**src/rtl/pong_draw_pkg.sv**
```systemverilog
// Shared constants for the Motion Pong draw path.
// Screen geometry, sprite sizes, frame timing and colours.
package pong_draw_pkg;

  localparam int SCREEN_W = 160;
  localparam int SCREEN_H = 120;
  localparam int SCR_X_W  = 8;
  localparam int SCR_Y_W  = 7;
  localparam int SCR_COL_W = 3;

  localparam int PADDLE_W = 4;
  localparam int PADDLE_H = 4;
  localparam int BALL_W   = 4;
  localparam int BALL_H   = 4;

  // 60 Hz frame tick at a 50 MHz clock.
  localparam int DEF_WAIT_CYCLES = 833333;

  localparam logic [SCR_COL_W-1:0] COLOUR_BLACK = 3'b000;
  localparam logic [SCR_COL_W-1:0] COLOUR_WHITE = 3'b111;

  function automatic int cnt_w(input int n);
    return (n > 1) ? $clog2(n) : 1;
  endfunction

endpackage

```
**src/rtl/pong_draw_datapath_frame_delay_counter.sv**
```systemverilog
// Frame-delay counter: pulses waited once every WAIT_CYCLES
// enabled cycles; dropping enable restarts the count.
import pong_draw_pkg::*;

module frame_delay_counter #(
  parameter int WAIT_CYCLES = DEF_WAIT_CYCLES
) (
  input  logic clock,
  input  logic resetn,
  input  logic enable,
  output logic waited
);

  localparam int CW = cnt_w(WAIT_CYCLES);
  localparam logic [CW-1:0] LAST = CW'(WAIT_CYCLES - 1);

  logic [CW-1:0] r_cnt;
  logic          w_last;

  assign w_last = (r_cnt == LAST);

  always_ff @(posedge clock) begin
    if (!resetn)
      r_cnt <= '0;
    else if (!enable || w_last)
      r_cnt <= '0;
    else
      r_cnt <= r_cnt + 1'b1;
  end

  assign waited = enable & w_last;

endmodule

```
**src/rtl/pong_draw_datapath.sv**
```systemverilog
// Sprite draw datapath: walks a W x H sprite from a loaded
// base, emitting VGA pixels, and times the frame delay.
import pong_draw_pkg::*;

module pong_draw_datapath #(
  parameter int SPR_W       = BALL_W,
  parameter int SPR_H       = BALL_H,
  parameter int WAIT_CYCLES = DEF_WAIT_CYCLES,
  parameter int X_W         = SCR_X_W,
  parameter int Y_W         = SCR_Y_W,
  parameter int COL_W       = SCR_COL_W,
  parameter logic [COL_W-1:0] BG_COLOUR = '0
) (
  input  logic             clock,
  input  logic             resetn,
  input  logic             ld_x,
  input  logic             ld_y,
  input  logic [X_W-1:0]   x_in,
  input  logic [Y_W-1:0]   y_in,
  input  logic [COL_W-1:0] colour_in,
  input  logic             plot_in,
  input  logic             enable_pos,
  input  logic             enable_wait,
  input  logic             sel_col,
  output logic [X_W-1:0]   x_out,
  output logic [Y_W-1:0]   y_out,
  output logic [COL_W-1:0] colour_out,
  output logic             plot_out,
  output logic             done,
  output logic             waited
);

  localparam int OXW = cnt_w(SPR_W);
  localparam int OYW = cnt_w(SPR_H);
  localparam logic [OXW-1:0] LAST_X = OXW'(SPR_W - 1);
  localparam logic [OYW-1:0] LAST_Y = OYW'(SPR_H - 1);

  logic [X_W-1:0]   r_x_base;
  logic [Y_W-1:0]   r_y_base;
  logic [COL_W-1:0] r_col;
  logic [OXW-1:0]   r_off_x;
  logic [OYW-1:0]   r_off_y;

  logic [OXW-1:0]   w_nx;
  logic [OYW-1:0]   w_ny;
  logic             w_last_x;
  logic             w_last_y;

  assign w_last_x = (r_off_x == LAST_X);
  assign w_last_y = (r_off_y == LAST_Y);

  always_ff @(posedge clock) begin
    if (!resetn) begin
      r_x_base <= '0;
      r_y_base <= '0;
      r_col    <= '0;
    end else begin
      if (ld_x) begin
        r_x_base <= x_in;
        r_col    <= colour_in;
      end
      if (ld_y)
        r_y_base <= y_in;
    end
  end

  // Raster order: x fastest, then y; last pixel wraps to (0,0).
  always_comb begin
    w_nx = '0;
    w_ny = '0;
    unique case (1'b1)
      !enable_pos: begin
        w_nx = '0;
        w_ny = '0;
      end
      enable_pos && !w_last_x: begin
        w_nx = r_off_x + 1'b1;
        w_ny = r_off_y;
      end
      enable_pos && w_last_x && !w_last_y: begin
        w_nx = '0;
        w_ny = r_off_y + 1'b1;
      end
      default: begin
        w_nx = '0;
        w_ny = '0;
      end
    endcase
  end

  always_ff @(posedge clock) begin
    if (!resetn) begin
      r_off_x <= '0;
      r_off_y <= '0;
    end else begin
      r_off_x <= w_nx;
      r_off_y <= w_ny;
    end
  end

  assign x_out      = r_x_base + X_W'(r_off_x);
  assign y_out      = r_y_base + Y_W'(r_off_y);
  assign colour_out = sel_col ? BG_COLOUR : r_col;
  assign plot_out   = plot_in;
  assign done       = enable_pos & w_last_x & w_last_y;

  frame_delay_counter #(
    .WAIT_CYCLES(WAIT_CYCLES)
  ) u_wait (
    .clock (clock),
    .resetn(resetn),
    .enable(enable_wait),
    .waited(waited)
  );

endmodule

```
**config.mk**
```make
export PLATFORM = ihp-sg13g2
export DESIGN_NAME = pong_draw_datapath
export DESIGN_NICKNAME = d
export VERILOG_FILES = /design/src/rtl/pong_draw_pkg.sv /design/src/rtl/pong_draw_datapath_frame_delay_counter.sv /design/src/rtl/pong_draw_datapath.sv
export SDC_FILE = /design/constraint.sdc
export NUM_CORES = 1
export LEC_CHECK = 0
export BUFFER_PORTS_ARGS = -buffer_cell sg13g2_buf_2
export CORE_MARGIN = 22
export CORE_UTILIZATION = 60
export CTS_CLUSTER_SIZE = 8
export DETAILED_ROUTE_END_ITERATION = 10
export PLACE_DENSITY = 0.88
export SYNTH_ARGS = -nofsm -noshare
export SYNTH_HDL_FRONTEND = slang
export SYNTH_SLANG_ARGS = --single-unit
```
**constraint.sdc**
```tcl
create_clock -name clock -period 3.1 [get_ports clock]
set_clock_uncertainty 0.05 [all_clocks]
set_input_delay 0.93 -clock clock [delete_from_list [all_inputs] [get_ports clock]]
set_output_delay 0.93 -clock clock [all_outputs]
set_load 0.02 [all_outputs]
```
**ihp-sg13g2_excerpts/config.mk**
```make
# Excerpt of ihp-sg13g2/config.mk
# A value set with ?= is a default, which the design's own settings replace.
export DONT_USE_CELLS += \
sg13g2_lgcp_1 \
sg13g2_sighold \
sg13g2_slgcp_1 \
sg13g2_dfrbp_2
export CORE_MARGIN ?= 17.5
export PLACE_DENSITY ?= 0.65
export MIN_ROUTING_LAYER    ?= Metal2
export MAX_ROUTING_LAYER    ?= Metal5
```
**ihp-sg13g2_excerpts/tech.lef**
```lef
# Excerpt of ihp-sg13g2/lef/sg13g2_tech.lef
LAYER Metal1
  TYPE ROUTING ;
  DIRECTION HORIZONTAL ;
  PITCH 0.42 ;
  WIDTH 0.16 ;
END Metal1
LAYER Metal2
  TYPE ROUTING ;
  DIRECTION VERTICAL ;
  PITCH 0.48 ;
  WIDTH 0.20 ;
END Metal2
LAYER Metal3
  TYPE ROUTING ;
  DIRECTION HORIZONTAL ;
  PITCH 0.42 ;
  WIDTH 0.20 ;
END Metal3
LAYER Metal4
  TYPE ROUTING ;
  DIRECTION VERTICAL ;
  PITCH 0.48 ;
  WIDTH 0.20 ;
END Metal4
LAYER Metal5
  TYPE ROUTING ;
  DIRECTION HORIZONTAL ;
  PITCH 0.42 ;
  WIDTH 0.20 ;
END Metal5
# Excerpt of ihp-sg13g2/lef/sg13g2_stdcell.lef
SITE CoreSite
  CLASS CORE ;
  SIZE 0.48 BY 3.78 ;
END CoreSite
```
**ihp-sg13g2_excerpts/setRC.tcl**
```tcl
# Excerpt of ihp-sg13g2/setRC.tcl
# kohm/um and pF/um, for estimates until the routed wires are extracted.
set_layer_rc -layer Metal2 -resistance 2.53519E-03 -capacitance 1.69121E-04
set_layer_rc -layer Metal3 -resistance 1.54329E-03 -capacitance 1.82832E-04
set_layer_rc -layer Metal4 -resistance 6.31424E-04 -capacitance 1.66454E-04
set_layer_rc -layer Metal5 -resistance 6.84051E-04 -capacitance 8.57431E-05
set_wire_rc -signal -resistance 2.07259E-03 -capacitance 1.73072E-04
set_wire_rc -clock -resistance 2.48603E-03 -capacitance 1.44812E-04
```
**ihp-sg13g2_excerpts/cells.lib**
```liberty
/* Excerpt of the cell library that the flow read, with its values unchanged. It holds, for a
   selection of cell families, the type with the most instances after synthesis. It also covers part
   of the worst setup path after layout. Delay tables are given for some arcs of that path, cut to
   the rows and columns near its slews and loads. Where several tables fit an arc's edges, the
   slowest sets its delay; tables that set no delay on this path are left out. Further tables are
   examples, with their first few index points only. Everything else is left out. */
/* ihp-sg13g2/lib/sg13g2_stdcell_typ_1p20V_25C.lib */
library (sg13g2_stdcell_typ_1p20V_25C) {
  delay_model : table_lookup;
  capacitive_load_unit (1,pf);
  leakage_power_unit : "1pW";
  time_unit : "1ns";
  voltage_unit : "1V";
  nom_temperature : 25;
  nom_voltage : 1.2;
  operating_conditions (sg13g2_stdcell_typ_1p20V_25C) {
    process : 1;
    temperature : 25;
    voltage : 1.2;
  }
  lu_table_template (TIMING_DELAY_7x7ds1) {
    variable_1 : input_net_transition;
    variable_2 : total_output_net_capacitance;
  }
  power_lut_template (passive_POWER_7x1ds1) {
    variable_1 : input_transition_time;
  }
  cell (sg13g2_buf_2) {
    area : 9.072;
    pin (X) {
      direction : "output";
      function : "A";
      timing () {
        related_pin : "A";
        timing_sense : positive_unate;
        timing_type : combinational;
        cell_fall (TIMING_DELAY_7x7ds1) {
          index_1 ("0.0186, 0.0966");
          index_2 ("0.001, 0.0468");
          values ( \
            "0.0610477, 0.122568", \
            "0.0973287, 0.160149" \
          );
        }
      }
    }
    pin (A) {
      direction : "input";
      capacitance : 0.00261926;
    }
  }
  cell (sg13g2_dfrbpq_1) {
    area : 48.9888;
    cell_leakage_power : 510.516;
    pin (Q) {
      direction : "output";
      function : "IQ";
      timing () {
        related_pin : "CLK";
        timing_sense : non_unate;
        timing_type : rising_edge;
        cell_rise (TIMING_DELAY_7x7ds1) {
          index_1 ("0.0186, 0.0966");
          index_2 ("0.0234, 0.039, 0.0648");
          values ( \
            "0.221556, 0.264872, 0.336742", \
            "0.259702, 0.303134, 0.374646" \
          );
        }
      }
    }
    pin (CLK) {
      direction : "input";
      capacitance : 0.00276968;
      internal_power () {
        rise_power (passive_POWER_7x1ds1) {
          index_1 ("0.0186, 0.0966");
          values ( \
            "0.0110468, 0.0106605" \
          );
        }
      }
    }
    pin (D) {
      direction : "input";
      capacitance : 0.00141962;
    }
    pin (RESET_B) {
      direction : "input";
      capacitance : 0.00508666;
    }
    ff (IQ,IQN) {
      clear : "RESET_B'";
      clocked_on : "CLK";
      next_state : "D";
    }
  }
  cell (sg13g2_nor2_1) {
    area : 7.2576;
    cell_leakage_power : 82.9235;
    pin (Y) {
      direction : "output";
      function : "!(A+B)";
    }
    pin (A) {
      direction : "input";
      capacitance : 0.00304068;
    }
    pin (B) {
      direction : "input";
      capacitance : 0.00291906;
    }
  }
  cell (sg13g2_nor3_1) {
    area : 9.072;
    pin (Y) {
      direction : "output";
      function : "!(A+B+C)";
      timing () {
        related_pin : "B";
        timing_sense : negative_unate;
        timing_type : combinational;
        cell_rise (TIMING_DELAY_7x7ds1) {
          index_1 ("0.0186, 0.0966");
          index_2 ("0.001, 0.0234");
          values ( \
            "0.0713288, 0.270165", \
            "0.0964829, 0.298894" \
          );
        }
      }
    }
    pin (A) {
      direction : "input";
      capacitance : 0.00301098;
    }
    pin (B) {
      direction : "input";
      capacitance : 0.00302226;
    }
    pin (C) {
      direction : "input";
      capacitance : 0.00289876;
    }
  }
  cell (sg13g2_xnor2_1) {
    area : 14.5152;
    cell_leakage_power : 194.767;
    pin (Y) {
      direction : "output";
      function : "!(A^B)";
      timing () {
        related_pin : "B";
        timing_sense : positive_unate;
        timing_type : combinational;
        when : "A";
        cell_fall (TIMING_DELAY_7x7ds1) {
          index_1 ("0.0966, 0.174, 0.3294");
          index_2 ("0.001, 0.0234, 0.039");
          values ( \
            "0.103958, 0.197621, 0.261463", \
            "0.124748, 0.219568, 0.283388", \
            "0.154555, 0.252014, 0.315671" \
          );
        }
      }
    }
    pin (A) {
      direction : "input";
      capacitance : 0.00562179;
    }
    pin (B) {
      direction : "input";
      capacitance : 0.00508831;
    }
  }
}
```
## The excerpt's cells in the synthesized netlist

Instances and area:

| cell type | number | total area (µm²) |
|---|---|---|
| dfrbpq_1 | 42 | 2057.5 |
| nor2_1 | 24 | 174.2 |
| xnor2_1 | 19 | 275.8 |
| nor3_1 | 7 | 63.5 |
| buf_2 | 1 | 9.1 |
| other types (24) | 139 | 1524.0 |
| total | 232 | 4104.1 |

## Slew, load and delay along the final worst setup path

Extracted parasitics: loads include the wires, and delays are computed at the effective capacitance, not at the whole load.

| start of the path | value |
|---|---|
| path type | register to output |
| launch clock arrival | 0.2224 ns |

Arc by arc:

| cell type | arc | transitions | wire delay to the input (ns) | slew at the input (ns) | fanout | load capacitance (pF) | cell delay (ns) | output arrival (ns) |
|---|---|---|---|---|---|---|---|---|
| dfrbpq_1 | CLK->Q | rise->rise | 0.0000 | 0.0438 | 7 | 0.0355 | 0.2671 | 0.4895 |
| a22oi_1 | A2->Y | rise->fall | 0.0006 | 0.1491 | 2 | 0.0082 | 0.1282 | 0.6183 |
| nor3_1 | B->Y | fall->rise | 0.0001 | 0.0835 | 4 | 0.0182 | 0.2472 | 0.8656 |
| nand4_1 | D->Y | rise->fall | 0.0002 | 0.2569 | 1 | 0.0056 | 0.1800 | 1.0458 |
| xnor2_1 | B->Y | fall->fall | 0.0000 | 0.1125 | 1 | 0.0032 | 0.1174 | 1.1631 |
| buf_2 | A->X | fall->fall | 0.0000 | 0.0424 | 1 | 0.0244 | 0.1036 | 1.2667 |

| at the end point | value |
|---|---|
| data arrival time | 1.2670 ns |
| data required time | 2.1200 ns |
| path slack | 0.8530 ns |

==> impl_results.md <==
* Clk root buf: buf_4
* # diodes at 0
* Most common cell in the synthesized netlist: dfrbpq_1
* Clock-pin slew on the worst setup and hold paths at 0.04 ns
* Routed wire length at 6935 um
* Share of cells above drive strength 1 at 16.72%
* Final #Nets at 351
* Boundary Pins at 47
* Vias at 1773
* Max cap viols at 0
* Final hold violation count at 0
* Final ANT Viol Nets at 0
* Post_cts resized at 0
* Cell Pwr Density at 216.9 nW/um^2
* Distinct cell type count after synthesis at 29
* Max-fanout violation count at 0
* Post-route Metal2 wirelength at 3952 um
* Ranking of synthesized cells by area: dfrbpq_1, mux2_1, xnor2_1
* Crit end category: output port
* PnR worst setup slack at 0.8530 ns
* Setup-failing EPs final at 0
* Area leader, netlist: dfrbpq_1
* Core Util, Final at 75.17%
* Grt ovf at 0
* H-tree depth at 3
* Area delta synth->final at 20.03%
* Post-synth top area share at 50.13%
* TritonCTS buffer count at 9
* Antenna violations before repair at 0
* Max_slew headroom at 83.51%
* Post-Syn Instances at 232
* Post-DP Area at 4763 sq um
* Synth Register Bits at 42
* Clk Latency, worst-skew pair at 0.22 ns
* Max frequency at 445.0 MHz
* CTS Hold Bufs at 0
* Fin Setup TNS at 0 ns
* Critical Path RT at 2.12 ns
* Filler Cell Count at 312
* CP Max Fanout at 7
* Post-synthesis sequential area ratio at 50.13%
* Die width at 126.7 um
* Wirelength per Cell at 21.08 um
* CP Data Arrival Time at 1.27 ns
* DRC at 0
* Total die area at 16050 sq um
* Worst VDD drop at 0.002352 V
* Minimum clock period at 2.247 ns
* Global Route Usage Sum at 6.040%
* Hold/Removal Path Class: reg -> reg
* First-pass GRT wire length at 10840 um
* RSZ-0062 raised after global routing: false
* # Post-CTS Setup Buffers at 0
* Yosys warnings at 1
* CP Class: reg -> out
* CTS sink count at 42
* Clock buffer depth at 2
* Total power at 1.068 mW
* RePlAce Congestion at 0.5202
* Avg Synthesized Cell Area at 17.69 sq um
* Starting density of the core at 62.62%
* HPWL after DPL at 5443 um
* Setup crit start kind: flop
* WL Metal4 at 185 um
* Post-synth top cells: dfrbpq_1, nor2_1, and2_1, nand2_1, xnor2_1
* 1st-pass router iterations at 4
* Die Y at 126.7 um
* Final period util at 72.49%
* Slew Viols, Final at 0
* Core outline area at 6554 sq um
* Metal3 routed WL at 2787 um
* Well Taps at 0
* Rows at 21
* Place WS at 0.8893 ns
* CTS tree: built
* IO Port Bufs at 44
* Post-route design area at 4926 sq um
* Largest net degree at the start of global routing at 9
* Initial drt markers at 91
* Status: finished, final reports clean
* Via density at 5.389
* Leak Pwr at 123.3 nW
* Main synth FF type: dfrbpq_1
* Synthesized cell area at 4104 sq um
* Slew @ Worst Pin at 0.4135 ns
* Vias in the first global route at 1784
sequential cells by signal (all words and copies together), names as in the netlist:
signal        count
r_col             3
r_off_x           2
r_off_y           2
r_x_base          8
r_y_base          7
u_wait.r_cnt     20
per-layer routing:
layer	up-vias	share of wire, %	track usage (%)
Metal1	963	-	-
Metal3	44	40	8.607
Metal2	764	57	16.59
Metal4	2	2.7	0
Metal5	-	0.13	0
stage by stage:
step | hold WS, ns | std cells
final | 0.2752 | 329
after global routing | 0.2950 | 329
after CTS | 0.2789 | 329
after detailed placement | 0.2646 | 314
after global placement | 0.2596 | 314
after floorplan | 0.2361 | 273
kinds of logic (layout without fill, tap and decap cells):
family / Yosys count / after routing / synth area share [%]
AND/OR/NAND/NOR: 107 / 107 / 23.56
flip-flops: 42 / 42 / 50.13
XOR/XNOR: 32 / 32 / 11.32
multiplexers: 18 / 18 / 7.958
AO/OA/AOI/OAI: 17 / 17 / 4.021
buffers and inverters: 15 / 71 / 2.829
other: 1 / 42 / 0.1768
layout make-up:
cell class / count / area, sq um / area share, %
sequential: 42 / 2058 / 41.77
multi-input combinational: 174 / 1923 / 39.04
timing repair buffer: 51 / 450.0 / 9.134
tie: 42 / 304.8 / 6.188
clock buffer: 9 / 130.6 / 2.652
clock inverter: 6 / 32.66 / 0.6630
inverter: 5 / 27.22 / 0.5525
power breakdown:
part / switching [mW] / internal, mW
logic: 0.0369 / 0.0389
registers: 0.0105 / 0.749
clock network: 0.121 / 0.112
total: 0.168 / 0.900
worst paths after layout:
check / to / slack [ns] / from / cells after the start
hold / removal: u_wait.r_cnt[19]$_SDFF_PP0_ / 0.28 / u_wait.r_cnt[19]$_SDFF_PP0_ / 2
setup reg to reg: u_wait.r_cnt[18]$_SDFF_PP0_ / 1.61 / u_wait.r_cnt[0]$_SDFF_PP0_ / 5
setup / recovery: x_out[7] / 0.85 / r_off_x[0]$_SDFF_PN0_ / 5
hold reg to reg: u_wait.r_cnt[19]$_SDFF_PP0_ / 0.28 / u_wait.r_cnt[19]$_SDFF_PP0_ / 2
worst max-delay path: stages, from the launching register on:
cell and delay [ns]:
dfrbpq_1 0.27, a22oi_1 0.13, nor3_1 0.25, nand4_1 0.18, xnor2_1 0.12, buf_2 0.10
cells in the final DEF, fill, tap and decap left out, types with 4 or more instances in the layout:
master	netlist	final
buf_2	1	44
dfrbpq_1	42	42
tiehi	1	42
nor2_1	24	24
nand2_1	19	19
xnor2_1	19	19
and2_1	19	19
mux2_1	18	18
xor2_1	13	13
inv_1	5	11
buf_4	2	9
nand3_1	8	8
nor3_1	7	7
nand4_1	7	7
a21oi_1	7	7
buf_1	7	7
o21ai_1	6	6
nor2b_1	4	4
nor4_1	4	4
or3_1	4	4
nand3b_1	4	4
(Power assumes the default switching activity.)
